**src/rtl/vga_pkg.sv**
```systemverilog
// Shared VGA pixel types, default image geometry and the RGB444 -> RGB888 expansion.
// Used by the frame reader, the serial writer and the dither block.
package vga_pkg;

    localparam int IMG_W_DEF  = 640;
    localparam int IMG_H_DEF  = 480;
    localparam int ADDR_W_DEF = 19;

    typedef struct packed {
        logic [3:0] r;
        logic [3:0] g;
        logic [3:0] b;
    } rgb444_t;

    typedef struct packed {
        logic [7:0] r;
        logic [7:0] g;
        logic [7:0] b;
    } rgb888_t;

    typedef enum logic {
        WAIT_FRAME = 1'b0,
        ACTIVE     = 1'b1
    } rd_state_e;

    // Replicating the nibble maps 0x0 -> 0x00 and 0xF -> 0xFF exactly.
    function automatic logic [7:0] expand4to8(input logic [3:0] n);
        return {n, n};
    endfunction

    function automatic rgb888_t expand_rgb(input rgb444_t p);
        rgb888_t o;
        o.r = expand4to8(p.r);
        o.g = expand4to8(p.g);
        o.b = expand4to8(p.b);
        return o;
    endfunction

endpackage

```
**src/rtl/frame_reader_expand_if.sv**
```systemverilog
// Frame-buffer read port: address and read strobe out, RGB444 word back one cycle later.
interface frame_reader_expand_if #(
    parameter int ADDR_W = 19
);
    logic [ADDR_W-1:0] mem_addr;
    logic              mem_rd_en;
    logic [11:0]       mem_data;

    modport master (output mem_addr, output mem_rd_en, input mem_data);
    modport slave  (input mem_addr, input mem_rd_en, output mem_data);
endinterface

```
**src/rtl/fb_addr_gen.sv**
```systemverilog
// Frame-buffer read address counter with wrap detection and sticky overrun flag.
// With PIXEL_DOUBLE_EN defined each stored pixel is read for a 2x2 display block.
module fb_addr_gen
    import vga_pkg::*;
#(
    parameter int IMG_W  = IMG_W_DEF,
    parameter int IMG_H  = IMG_H_DEF,
    parameter int ADDR_W = ADDR_W_DEF
) (
    input  logic              clk,
    input  logic              rst,
    input  logic              clear,
    input  logic              advance,
`ifdef PIXEL_DOUBLE_EN
    input  logic              line_end,
`endif
    output logic [ADDR_W-1:0] addr,
    output logic              overrun
);

    localparam logic [ADDR_W-1:0] LAST_ADDR = ADDR_W'(IMG_W * IMG_H - 1);

    logic [ADDR_W-1:0] cnt_q, cnt_d, cnt_inc_s;
    logic              ovr_q, ovr_d, at_last_s;
`ifdef PIXEL_DOUBLE_EN
    logic              col_q, col_d, par_q, par_d;
    logic [ADDR_W-1:0] base_q, base_d;
`endif

    // Next counter value: clear beats advance; wrap at the last stored pixel.
    always_comb begin
        at_last_s = (cnt_q == LAST_ADDR);
        cnt_inc_s = at_last_s ? '0 : cnt_q + ADDR_W'(1);
        cnt_d     = cnt_q;
        ovr_d     = ovr_q;
`ifdef PIXEL_DOUBLE_EN
        col_d     = col_q;
        par_d     = par_q;
        base_d    = base_q;
`endif
        if (clear) begin
            cnt_d  = '0;
            ovr_d  = 1'b0;
`ifdef PIXEL_DOUBLE_EN
            base_d = '0;
            par_d  = 1'b0;
            col_d  = 1'b0;
`endif
        end else if (advance) begin
`ifdef PIXEL_DOUBLE_EN
            if (col_q) begin
                cnt_d = cnt_inc_s;
                ovr_d = ovr_q | at_last_s;
                col_d = 1'b0;
            end else begin
                col_d = 1'b1;
            end
`else
            cnt_d = cnt_inc_s;
            ovr_d = ovr_q | at_last_s;
`endif
        end
`ifdef PIXEL_DOUBLE_EN
        // Even display line replays the stored line; odd line commits the new start.
        else if (line_end) begin
            if (par_q) begin
                base_d = cnt_q;
            end else begin
                cnt_d = base_q;
            end
            par_d = ~par_q;
            col_d = 1'b0;
        end
`endif
        else begin
            cnt_d = cnt_q;
        end
    end

    always_ff @(posedge clk or posedge rst) begin
        if (rst) begin
            cnt_q  <= '0;
            ovr_q  <= 1'b0;
`ifdef PIXEL_DOUBLE_EN
            col_q  <= 1'b0;
            par_q  <= 1'b0;
            base_q <= '0;
`endif
        end else begin
            cnt_q  <= cnt_d;
            ovr_q  <= ovr_d;
`ifdef PIXEL_DOUBLE_EN
            col_q  <= col_d;
            par_q  <= par_d;
            base_q <= base_d;
`endif
        end
    end

    assign addr    = cnt_q;
    assign overrun = ovr_q;

endmodule

```
**src/rtl/frame_reader_expand.sv**
```systemverilog
// Raster-order frame-buffer reader: issues reads during `visible` and expands RGB444 to RGB888
// with a fixed 2-cycle latency. Optional macro PIXEL_DOUBLE_EN enables 2x2 pixel doubling.
module frame_reader_expand
    import vga_pkg::*;
#(
    parameter int IMG_W  = IMG_W_DEF,
    parameter int IMG_H  = IMG_H_DEF,
    parameter int ADDR_W = ADDR_W_DEF
) (
    input  logic                  clk,
    input  logic                  rst,
    input  logic                  visible,
    input  logic                  frame_start,
    frame_reader_expand_if.master mem,
    output logic [7:0]            r_out,
    output logic [7:0]            g_out,
    output logic [7:0]            b_out,
    output logic                  pix_valid,
    output logic                  frame_overrun
);

    rd_state_e         state_q, state_d;
    logic              rd_en_s;
    logic              rd_dly_q, rd_dly_d;
    logic              pix_valid_q, pix_valid_d;
    rgb888_t           rgb_q, rgb_d;
    logic [ADDR_W-1:0] addr_s;

    // Reads are issued only once a frame has started; a frame_start cycle never reads.
    always_comb begin
        state_d = state_q;
        rd_en_s = 1'b0;
        case (state_q)
            WAIT_FRAME: begin
                if (frame_start) begin
                    state_d = ACTIVE;
                end else begin
                    state_d = WAIT_FRAME;
                end
            end
            ACTIVE: begin
                state_d = ACTIVE;
                if (visible && !frame_start) begin
                    rd_en_s = 1'b1;
                end else begin
                    rd_en_s = 1'b0;
                end
            end
            default: begin
                state_d = WAIT_FRAME;
                rd_en_s = 1'b0;
            end
        endcase
    end

    // Stage 1 tracks the outstanding read; stage 2 registers the expanded pixel or black.
    always_comb begin
        rd_dly_d    = rd_en_s;
        pix_valid_d = rd_dly_q;
        if (rd_dly_q) begin
            rgb_d = expand_rgb(rgb444_t'(mem.mem_data));
        end else begin
            rgb_d = '0;
        end
    end

    always_ff @(posedge clk or posedge rst) begin
        if (rst) begin
            state_q     <= WAIT_FRAME;
            rd_dly_q    <= 1'b0;
            pix_valid_q <= 1'b0;
            rgb_q       <= '0;
        end else begin
            state_q     <= state_d;
            rd_dly_q    <= rd_dly_d;
            pix_valid_q <= pix_valid_d;
            rgb_q       <= rgb_d;
        end
    end

`ifdef PIXEL_DOUBLE_EN
    logic vis_q, vis_d;
    logic line_end_s;

    always_comb begin
        vis_d      = visible;
        line_end_s = (state_q == ACTIVE) && vis_q && !visible;
    end

    always_ff @(posedge clk or posedge rst) begin
        if (rst) begin
            vis_q <= 1'b0;
        end else begin
            vis_q <= vis_d;
        end
    end
`endif

    fb_addr_gen #(
        .IMG_W  (IMG_W),
        .IMG_H  (IMG_H),
        .ADDR_W (ADDR_W)
    ) u_addr_gen (
        .clk      (clk),
        .rst      (rst),
        .clear    (frame_start),
        .advance  (rd_en_s),
`ifdef PIXEL_DOUBLE_EN
        .line_end (line_end_s),
`endif
        .addr     (addr_s),
        .overrun  (frame_overrun)
    );

    assign mem.mem_addr  = addr_s;
    assign mem.mem_rd_en = rd_en_s;
    assign r_out         = rgb_q.r;
    assign g_out         = rgb_q.g;
    assign b_out         = rgb_q.b;
    assign pix_valid     = pix_valid_q;

endmodule

```
**src/flat_wrapper.sv**
```systemverilog
// flat-port wrapper written by rule: the top's interface ports become plain ports
module frame_reader_expand_flat import vga_pkg::*;
#(
    parameter int IMG_W  = IMG_W_DEF,
    parameter int IMG_H  = IMG_H_DEF,
    parameter int ADDR_W = ADDR_W_DEF
)
  (clk, rst, visible, frame_start, r_out, g_out, b_out, pix_valid, frame_overrun, mem_mem_addr, mem_mem_rd_en, mem_mem_data);
  frame_reader_expand_if #(.ADDR_W(ADDR_W)) mem_i ();
  input  logic clk;
  input  logic rst;
  input  logic visible;
  input  logic frame_start;
  output logic [7:0] r_out;
  output logic [7:0] g_out;
  output logic [7:0] b_out;
  output logic pix_valid;
  output logic frame_overrun;
  output wire logic [$bits(mem_i.mem_addr)-1:0] mem_mem_addr;
  output wire logic [$bits(mem_i.mem_rd_en)-1:0] mem_mem_rd_en;
  input wire logic [$bits(mem_i.mem_data)-1:0] mem_mem_data;
  assign mem_mem_addr = mem_i.mem_addr;
  assign mem_mem_rd_en = mem_i.mem_rd_en;
  assign mem_i.mem_data = mem_mem_data;
  frame_reader_expand #(.IMG_W(IMG_W), .IMG_H(IMG_H), .ADDR_W(ADDR_W)) u_core (.clk(clk), .rst(rst), .visible(visible), .frame_start(frame_start), .mem(mem_i), .r_out(r_out), .g_out(g_out), .b_out(b_out), .pix_valid(pix_valid), .frame_overrun(frame_overrun));
endmodule
```
**config.mk**
```make
export PLATFORM = asap7
export DESIGN_NAME = frame_reader_expand_flat
export DESIGN_NICKNAME = d
export VERILOG_FILES = /design/src/rtl/vga_pkg.sv /design/src/rtl/frame_reader_expand_if.sv /design/src/rtl/fb_addr_gen.sv /design/src/rtl/frame_reader_expand.sv /design/src/flat_wrapper.sv
export SDC_FILE = /design/constraint.sdc
export NUM_CORES = 1
export LEC_CHECK = 0
export BUFFER_PORTS_ARGS = -buffer_cell BUFx2_ASAP7_75t_R
export CAP_MARGIN = 40
export CORE_ASPECT_RATIO = 0.75
export CORE_MARGIN = 2.5
export CORE_UTILIZATION = 56
export CORNER = BC
export CTS_CLUSTER_DIAMETER = 10
export DETAILED_ROUTE_END_ITERATION = 12
export GPL_TIMING_DRIVEN = 1
export PLACE_DENSITY = 0.91
export SYNTH_ARGS = -nofsm -noshare
export SYNTH_HDL_FRONTEND = slang
export SYNTH_SLANG_ARGS = --single-unit
```
**constraint.sdc**
```tcl
# times in ps, capacitances in fF
create_clock -name clk -period 500 [get_ports clk]
set_input_delay 100 -clock clk [delete_from_list [all_inputs] [get_ports clk]]
set_output_delay 100 -clock clk [all_outputs]
set_load 5 [all_outputs]
```
==> results of run 1 <==
[routing by layer]
metal	wire [µm]	up-vias
M2	185	927
M6	0	0
M7	0	-
M1	-	672
M3	245	144
M4	71	41
M5	58	0
[final timing paths]
check	end	slack (ps)	cells past startpoint
setup / recovery	mem_mem_rd_en	177	4
hold / removal	u_core.u_addr_gen.overrun	41	1
setup reg to reg	u_core.u_addr_gen.addr[17]	276	5
hold reg to reg	u_core.u_addr_gen.overrun	41	1
max in group asynchronous	u_core.u_addr_gen.addr[11]	345	3
min in group asynchronous	u_core.g_out[3]	93	2
[worst register-to-register path: stages, from the launching register on]
cell	delay, ps
DFFASRHQNx1	55
OR4x2	41
OR5x2	50
OR4x2	38
XNOR2x1	11
AND2x4	15
[logic make-up (layout without fill, tap and decap cells)]
group,after synthesis,count (layout),share of synthesized area (%)
AND/OR/NAND/NOR,67,67,25.0
AO/OA/AOI/OAI,9,9,4.32
XOR/XNOR,9,9,5.83
flip-flops,35,35,53.1
buffers and inverters,55,109,11.6
other,1,35,0.175
[area by class of cell]
type	count	area share (%)
clock buffer	8	2.34
inverter	39	5.41
multi-input combinational	85	27.6
sequential	35	41.7
tap	40	3.67
tie	35	4.81
timing repair buffer	62	14.4
[placed cells by master, fill, tap and decap left out]
cell type | netlist | routed
INVx1 | 38 | 38
OR4x1 | 9 | 9
AND3x1 | 8 | 8
AND2x2 | 17 | 17
BUFx2 | 16 | 68
BUFx12 | 0 | 1
AND4x1 | 2 | 2
NAND2x1 | 7 | 7
AOI21x1 | 1 | 1
AO221x1 | 1 | 1
BUFx6f | 0 | 1
NOR2x1 | 6 | 6
INVx2 | 1 | 1
XNOR2x1 | 1 | 1
OA21x2 | 2 | 2
OR5x2 | 1 | 1
AOI211x1 | 1 | 1
OR3x1 | 9 | 9
AND2x4 | 1 | 1
XNOR2x2 | 8 | 8
DFFASRHQNx1 | 35 | 35
OAI21x1 | 3 | 3
AO21x1 | 1 | 1
OR2x2 | 2 | 2
OR4x2 | 3 | 3
TIEHIx1 | 1 | 35
OR3x2 | 1 | 1
OR5x1 | 1 | 1
[cell usage after synthesis, drive strengths merged (2+ instances only)]
master	n	area share [%]
AND2	18	6.5
OR3	10	3.6
AND4	2	0.82
INV	39	6.9
XNOR2	9	5.8
NOR2	6	2.1
OAI21	3	1.4
DFFASRHQN	35	53
OR4	12	5.1
NAND2	7	2.5
BUF	16	4.7
AND3	8	2.8
OR2	2	0.70
OA21	2	0.82
OR5	2	0.99
[power by group through the flow]
stage	Clock (mW)	Combinational [mW]	Sequential [mW]
3_5_place_dp	0	0.0270	0.0681
3_3_place_gp	0	0.0262	0.0680
4_1_cts	0.0658	0.0271	0.0660
5_1_grt	0.0683	0.0283	0.0661
2_1_floorplan	0	0.0199	0.0680
6_report	0.0657	0.0269	0.0660
[registers in the layout (all words and copies together), names as in the netlist]
name and cells:
u_core.r_out 4, u_core.pix_valid 1, u_core.g_out 4, u_core.pix_valid_d 1, u_core.u_addr_gen.overrun 1, u_core.state_q 1, u_core.u_addr_gen.addr 19, u_core.b_out 4
[through the flow]
stage          hold WS [ps]  setup slack, ps
2_1_floorplan          38.2              221
3_3_place_gp           39.6              183
3_5_place_dp           41.5              180
4_1_cts                41.6              180
5_1_grt                42.2              172
6_report               41.2              177
==> out/metrics.cfg, run 1 <==
[status]
status=completed

[power_and_ir_drop]
p_comb_share_pct=17.0
finalPower_mw=0.158
power.internal_mw=0.106
p_seq_share_pct=41.6
clockPowerShare_pct=41.4
swShare_pct=33.0
p_per_area_mw_per_mm2=4980
p_switching_mw=0.0524
leakage_nw=14.8
peakVddDrop_v=0.00146

[clock_tree]
cts_made_buffers=5
cts_setup_buffers=0
cts.sinks=35
cts-hold-fix-buffers=0
cts_tree=done
insertion_delay_ps=38
root_buffer=BUFx2
clk_path_buf_depth=2
htreeDepth=2
clk_pin_slew_ps=23
cts.repair.resized=0

[sta]
rsz0062_at_grt=false
finalSetupViolCount=0
layout_min_cycle_time_ps=323
tightest_slew_ps=138
fin_worst_skew_ps=3.68
hold_viol=0
slew_violations=0
finalCritPeriodShare_pct=64.6
fmax_mhz=3100
fin_tns_setup_ps=0
slew_headroom_pct=56.7

[place]
gp_congestion=0.524
dp_hpwl_um=469
dp.cells=296
io_buffers=61
postPlaceCellArea_um2=31.1

[min_path]
hold_start=u_core.u_addr_gen.overrun
hold_class=reg2reg

[floorplanning]
rows=20
io_pins=62
start_util_pct=60.4
die_w_um=12.7
die-height_um=10.8
core_area_um2=41.4
die_area_um2=137

[grt]
grt_pass1_wl_um=831
grt_pass1_vias=1636
grt.m3_usage_pct=9.08
grt_usage_pct=4.82
grt_start_max_net_pins=23
m4_usage_pct=2.46
m2_usage_pct=9.50
gr-total-overflow=0
busiest_layer=M2

[route]
drcViolationCount=0
wl_per_cell_um=1.84
vias=1784
detail-route-antenna-nets=0
wl_um=560
vias_per_cell=5.87
firstDrtPassIters=4
dr.first_iter.drc_count=61

[synthesis]
synth_ff_type=DFFASRHQNx1
ys_seq_area_share_pct=53.1
synth-seq-cells=35
ys_types=26
avgSynthCellArea_um2=0.142
synthArstFlopShare_pct=100
ys_warn_count=1
syn_area_um2=25.0
netlist_instances=176

[cells_and_area]
final_area_um2=31.8
multi_input_area_um2=8.79
layoutNonFillerInstCount=304
fin_nets=279
fill_cells=214
finalCoreUtilization_pct=76.8
layout-drive-gt1-share_pct=40.2
diodes=0
register_area_um2=13.3
area_delta_synth_final_pct=27.3

[critical_path]
crit_family=buffers and inverters
critPathSlowestCell=INVx1
arrival_ps=223
crit_required_ps=400
startpoint=frame_start
path_cells=BUFx2, INVx1, AND3x1, BUFx2
start_kind=input port
worstSetupPathType=in2out
cp_num_buf_inv=3
cpMostUsedCell=BUFx2
path_max_fanout=19
slowest_delay_ps=47
critPathCaptureType=output pin
timing.rr.start=u_core.u_addr_gen.addr[2]

[job]
maxCapViolations=0

Note: power is estimated with default switching activity, not from simulation.
==> run 2: changes to the inputs <==
--- a/config.mk
+++ b/config.mk
@@ -9,12 +9,12 @@
 export CAP_MARGIN = 40
 export CORE_ASPECT_RATIO = 0.75
 export CORE_MARGIN = 2.5
-export CORE_UTILIZATION = 56
+export CORE_UTILIZATION = 52
 export CORNER = BC
 export CTS_CLUSTER_DIAMETER = 10
 export DETAILED_ROUTE_END_ITERATION = 12
 export GPL_TIMING_DRIVEN = 1
-export PLACE_DENSITY = 0.91
+export PLACE_DENSITY = 0.85
 export SYNTH_ARGS = -nofsm -noshare
 export SYNTH_HDL_FRONTEND = slang
 export SYNTH_SLANG_ARGS = --single-unit
==> constraint.sdc (replaced) <==
# times in ps, capacitances in fF
create_clock -name clk -period 320 [get_ports clk]
set_input_delay 64 -clock clk [delete_from_list [all_inputs] [get_ports clk]]
set_output_delay 64 -clock clk [all_outputs]
set_load 5 [all_outputs]
==> run 2 against run 1 <==
Core utilization fell by 5.5 points. Via count rose by 0.62%. Setup slack got worse by 80 ps. Global-route usage fell by 0.13 points. Die area rose by 4.4%. Critical path depth rose by 1. Routed wire length fell by 2.1%. Non-clock buffer count rose by 1. Cell area rose by 0.92%. Combinational power rose by 59%. Clock power rose by 61%.
==> out/metrics.cfg, run 2 (synthesis results as in run 1) <==
[clock_tree]
clk_path_buf_depth=2  ; unchanged
insertion_delay_ps=39  ; about the same
root_buffer=BUFx2
cts.sinks=35  ; unchanged
cts-hold-fix-buffers=0  ; unchanged
cts.repair.resized=0  ; unchanged
cts_tree=done
cts_setup_buffers=0  ; unchanged
htreeDepth=2  ; unchanged
cts_made_buffers=5  ; unchanged
clk_pin_slew_ps=26  ; +3 ps

[floorplanning]
die_area_um2=143  ; +4.4%
die_w_um=13.0  ; +2.3%
start_util_pct=55.5  ; -4.8 points
die-height_um=11.0  ; +2.0%
rows=21  ; +5.0%
io_pins=62  ; unchanged
core_area_um2=45.0  ; +8.7%

[cells_and_area]
area_delta_synth_final_pct=28.5
largest_reg_flops=19  ; unchanged
diodes=0  ; unchanged
fill_cells=246  ; +15%
finalCoreUtilization_pct=71.3  ; -5.5 points
layout-drive-gt1-share_pct=40.4  ; +0.23 points
layoutNonFillerInstCount=307  ; +0.99%
register_area_um2=13.3  ; unchanged
final_common_cell=BUFx2
fin_nets=280  ; +0.36%
final_cell_mix=BUFx2, INVx1, DFFASRHQNx1, TIEHIx1, AND2x2
multi_input_area_um2=8.79  ; unchanged

[route]
m2_length_um=163  ; -12%
vias=1795  ; +0.62%
firstDrtPassIters=2  ; -2
wl_per_cell_um=1.79  ; -3.1%
wl_um=548  ; -2.1%
drcViolationCount=0  ; unchanged
dr.first_iter.drc_count=80  ; +31%
route.m4.wl_um=77  ; +8.5%
top_layer_used=M5
vias_per_cell=5.85  ; -0.37%
detail-route-antenna-nets=0  ; unchanged
wl_m3_um=253  ; +3.3%

[sta]
layout_min_cycle_time_ps=223
hold_slack_ps=32.8  ; -8.44 ps
slew_headroom_pct=68.4  ; +12 points
finalCritPeriodShare_pct=69.6
hold_viol=0  ; unchanged
finalSetupViolCount=0  ; unchanged
slew_violations=0  ; unchanged
fmax_mhz=4490
fin_tns_setup_ps=0  ; unchanged
fin_worst_skew_ps=3.30  ; -0.383 ps
tightest_slew_ps=101  ; -37.3 ps
rsz0062_at_grt=false

[power_and_ir_drop]
peakVddDrop_v=0.00336  ; +130%
p_per_area_mw_per_mm2=7850  ; +58%
leakage_nw=15.1  ; +1.6%

[critical_path]
slowest_delay_ps=56  ; +9 ps
start_kind=flop
cp_num_buf_inv=0  ; -3
crit_required_ps=346  ; -54 ps
critPathSlowestCell=DFFASRHQNx1
cpMostUsedCell=OR4x2
ff2ff_path_depth=5  ; unchanged
path_max_fanout=6  ; -13
worstSetupPathType=reg2reg
crit_family=simple AND/OR/NAND/NOR gates
crit_cells=5  ; +1
path_cells=OR4x2, OR5x2, OR4x2, XNOR2x1, AND2x4
arrival_ps=249  ; +26 ps
critPathCaptureType=flop

[grt]
grt_pass1_vias=1625  ; -0.67%
grt_start_max_net_pins=22  ; -4.3%
grt_usage_pct=4.69  ; -0.13 points
grt_pass1_wl_um=843  ; +1.4%
gr-total-overflow=0  ; unchanged

[place]
dp_hpwl_um=471  ; +0.45%
gp_congestion=0.547  ; +4.5%
io_buffers=61  ; unchanged
dp.cells=299  ; +1.0%

[min_path]
hold_depth=2  ; +1
hold_class=in2reg

[job]
maxCapViolations=0  ; unchanged

[status]
status=completed

==> run 2: cell types whose count changed in the layout (fill, tap and decap cells not counted), sizes merged <==
| cell | delta |
|---|---|
| BUF | -1 |
| INV | +2 |
==> run 2: final cells by class <==
type                            count  area share (%)
Sequential cell                    35            41.3
Clock buffer                        6            1.86
Inverter                           39            5.36
Tie cell                           35            4.77
Tap cell                           42            3.81
Multi-Input combinational cell     85            27.4
Clock inverter                      2           0.545
Timing Repair Buffer               63            14.9
==> run 2: through the flow <==
stage / setup WS, ps / instance area, µm² / total power, mW
global placement: 95.7 / 31.1 / 0.148
global route: 90.6 / 32.1 / 0.261
floorplan: 109 / 26.5 / 0.137
detailed placement: 94.2 / 31.3 / 0.150
finish: 97.2 / 32.1 / 0.252
CTS: 95.8 / 32.1 / 0.254
==> run 2: layer usage <==
layer | GRT usage, % | up-vias
M5 | 3.14 | 0
M6 | 0 | 0
M4 | 2.47 | 48
M1 | - | 674
M2 | 8.84 | 922
M3 | 8.75 | 151
M7 | 0 | -
==> run 2: where the power goes <==
| group | total [mW] | internal, mW | switching, mW |
|---|---|---|---|
| sequential | 0.103 | 0.101 | 0.00165 |
| clock | 0.106 | 0.0466 | 0.0595 |
| combinational | 0.0428 | 0.0152 | 0.0276 |
==> run 2: path summary, 6_finish.rpt <==
path | startpoint | end | slack, ps
max | u_core.u_addr_gen.addr[2] | u_core.u_addr_gen.addr[17] | 97
min | frame_start | u_core.u_addr_gen.overrun | 33
max reg2reg | u_core.u_addr_gen.addr[2] | u_core.u_addr_gen.addr[17] | 97
min reg2reg | u_core.u_addr_gen.overrun | u_core.u_addr_gen.overrun | 41
max in group asynchronous | rst | u_core.u_addr_gen.addr[17] | 222
min in group asynchronous | rst | u_core.r_out[3] | 44
==> run 2: worst reg2reg max path: stages, from the launching register on <==
cell         delay, ps
DFFASRHQNx1         56
OR4x2               42
OR5x2               50
OR4x2               37
XNOR2x1             11
AND2x4              15
==> run 3: changes to the inputs <==
==> constraint.sdc (replaced) <==
# times in ps, capacitances in fF
create_clock -name clk -period 210 [get_ports clk]
set_input_delay 42 -clock clk [delete_from_list [all_inputs] [get_ports clk]]
set_output_delay 42 -clock clk [all_outputs]
set_load 5 [all_outputs]
==> run 3 against run 2 <==
Sequential cell count stayed put. Core utilization is 1.7 points higher. Fmax is 8.6% higher. Critical endpoint unchanged.
==> out/metrics.cfg, run 3 (synthesis results as in run 1) <==
[critical_path]
path_cells=OR4x2, OR5x2, OR4x2, XNOR2x1, AND2x4
start_kind=flop
crit_required_ps=235  ; -111 ps
worstSetupPathType=reg2reg
cpMostUsedCell=OR4x2
crit_family=simple AND/OR/NAND/NOR gates
cp_num_buf_inv=0  ; unchanged
path_max_fanout=5  ; -1
arrival_ps=230  ; -19 ps
critPathSlowestCell=DFFASRHQNx1
slowest_delay_ps=48  ; -8 ps
critPathCaptureType=flop

[cells_and_area]
area_delta_synth_final_pct=31.6
final_area_um2=32.9  ; +2.4%
layoutNonFillerInstCount=317  ; +3.3%
layout-drive-gt1-share_pct=42.5  ; +2.2 points
finalCoreUtilization_pct=73.0  ; +1.7 points
final_cell_mix=BUFx2, INVx1, DFFASRHQNx1, TIEHIx1, AND2x2
final_common_cell=BUFx2
largest_reg_flops=19  ; unchanged
diodes=0  ; unchanged
fill_cells=238  ; -3.3%
fin_nets=290  ; +3.6%

[sta]
slew_headroom_pct=80.2  ; +12 points
fin_worst_skew_ps=3.31  ; +0.00792 ps
layout_min_cycle_time_ps=205  ; -17.7 ps
finalSetupViolCount=0  ; unchanged
finalCritPeriodShare_pct=97.7  ; +28 points
fmax_mhz=4880  ; +8.6%
tightest_slew_ps=63.2  ; -37.8 ps
hold_viol=0  ; unchanged
fin_tns_setup_ps=0  ; unchanged
rsz0062_at_grt=false
slew_violations=0  ; unchanged

[route]
drcViolationCount=0  ; unchanged
wl_um=558  ; +1.8%
wl_per_cell_um=1.76  ; -1.4%
vias=1756  ; -2.2%
vias_per_cell=5.54  ; -5.3%
dr.first_iter.drc_count=98  ; +23%
detail-route-antenna-nets=0  ; unchanged
firstDrtPassIters=3  ; +1

[floorplanning]
start_util_pct=55.5  ; unchanged
die-height_um=11.0  ; unchanged
rows=21  ; unchanged
io_pins=62  ; unchanged
die_w_um=13.0  ; unchanged
die_area_um2=143  ; unchanged
core_area_um2=45.0  ; unchanged

[place]
dp_hpwl_um=474  ; +0.62%
gp_congestion=0.518  ; -5.3%
io_buffers=61  ; unchanged
dp.cells=309  ; +3.3%
postPlaceCellArea_um2=32.0  ; +2.2%

[grt]
grt_pass1_vias=1671  ; +2.8%
grt_pass1_wl_um=866  ; +2.7%
grt_usage_pct=4.80  ; +0.11 points
grt_start_max_net_pins=28  ; +27%
gr-total-overflow=0  ; unchanged

[clock_tree]
htreeDepth=2  ; unchanged
cts_setup_buffers=0  ; unchanged
cts.repair.resized=0  ; unchanged
root_buffer=BUFx2
cts-hold-fix-buffers=0  ; unchanged
cts.sinks=35  ; unchanged
cts_tree=done
insertion_delay_ps=38  ; about the same
clk_path_buf_depth=2  ; unchanged
cts_made_buffers=5  ; unchanged
clk_pin_slew_ps=24  ; about the same

[min_path]
hold_class=in2async

[power_and_ir_drop]
finalPower_mw=0.393  ; +56%
p_per_area_mw_per_mm2=12000  ; +52%
leakage_nw=16.4  ; +8.9%
peakVddDrop_v=0.00464  ; +38%

[status]
status=completed

[job]
maxCapViolations=0  ; unchanged

run 3: changes by cell type in the layout (fill, tap and decap cells not counted), sizes merged:
cell | before | now
BUF | 69 | 80
INV | 41 | 40
run 3: per-layer routing:
metal / global-route usage (%) / routed length [µm] / vias to the layer above
M2: 9.32 / 179 / 883
M4: 2.42 / 70 / 50
M7: 0 / 0 / -
M1: - / - / 694
M3: 8.75 / 252 / 129
M5: 3.31 / 55 / 0
M6: 0 / 0 / 0
run 3: area by class of cell:
cell class              count  area, µm²  share of cell area [%]
well taps                  42       1.22                    3.73
clock buffers               7      0.773                    2.35
flip-flops and latches     35       13.3                    40.4
repair buffers             73       5.50                    16.7
multi-input cells          85       8.79                    26.7
inverters                  39       1.72                    5.23
tie cells                  35       1.53                    4.66
clock inverters             1     0.0729                   0.222
run 3: worst register-to-register path: cells and delay by family, from the launching register on:
| kind | cells | stage delay [ps] |
|---|---|---|
| flops | 1 | 48 |
| xor+xnor | 1 | 11 |
| simple gates | 4 | 133 |
run 3: power breakdown:
part / leakage, nW / internal (mW) / switching, mW
logic: 12.2 / 0.0225 / 0.0423
clock network: 0.647 / 0.0879 / 0.0834
registers: 3.61 / 0.155 / 0.00226
total: 16.4 / 0.265 / 0.128
run 3: per-stage QoR:
step,hold WS (ps),setup WS [ps]
after floorplan,38.2,-0.235
after global placement,39.5,11.5
after detailed placement,41.1,9.86
after CTS,11.1,5.94
after global routing,9.54,1.39
final,10.6,4.91
run 3: worst paths after layout:
| kind | start | endpoint | slack [ps] | depth (start not counted) |
|---|---|---|---|---|
| min in group clk | mem_mem_data[8] | u_core.r_out[4] | 12 | 2 |
| max reg2reg | u_core.u_addr_gen.addr[0] | u_core.u_addr_gen.addr[17] | 5 | 5 |
| min reg2reg | u_core.u_addr_gen.overrun | u_core.u_addr_gen.overrun | 41 | 1 |
| min | rst | u_core.b_out[4] | 11 | 2 |
| max | u_core.u_addr_gen.addr[0] | u_core.u_addr_gen.addr[17] | 5 | 5 |
| max in group asynchronous | rst | u_core.u_addr_gen.addr[14] | 139 | 3 |
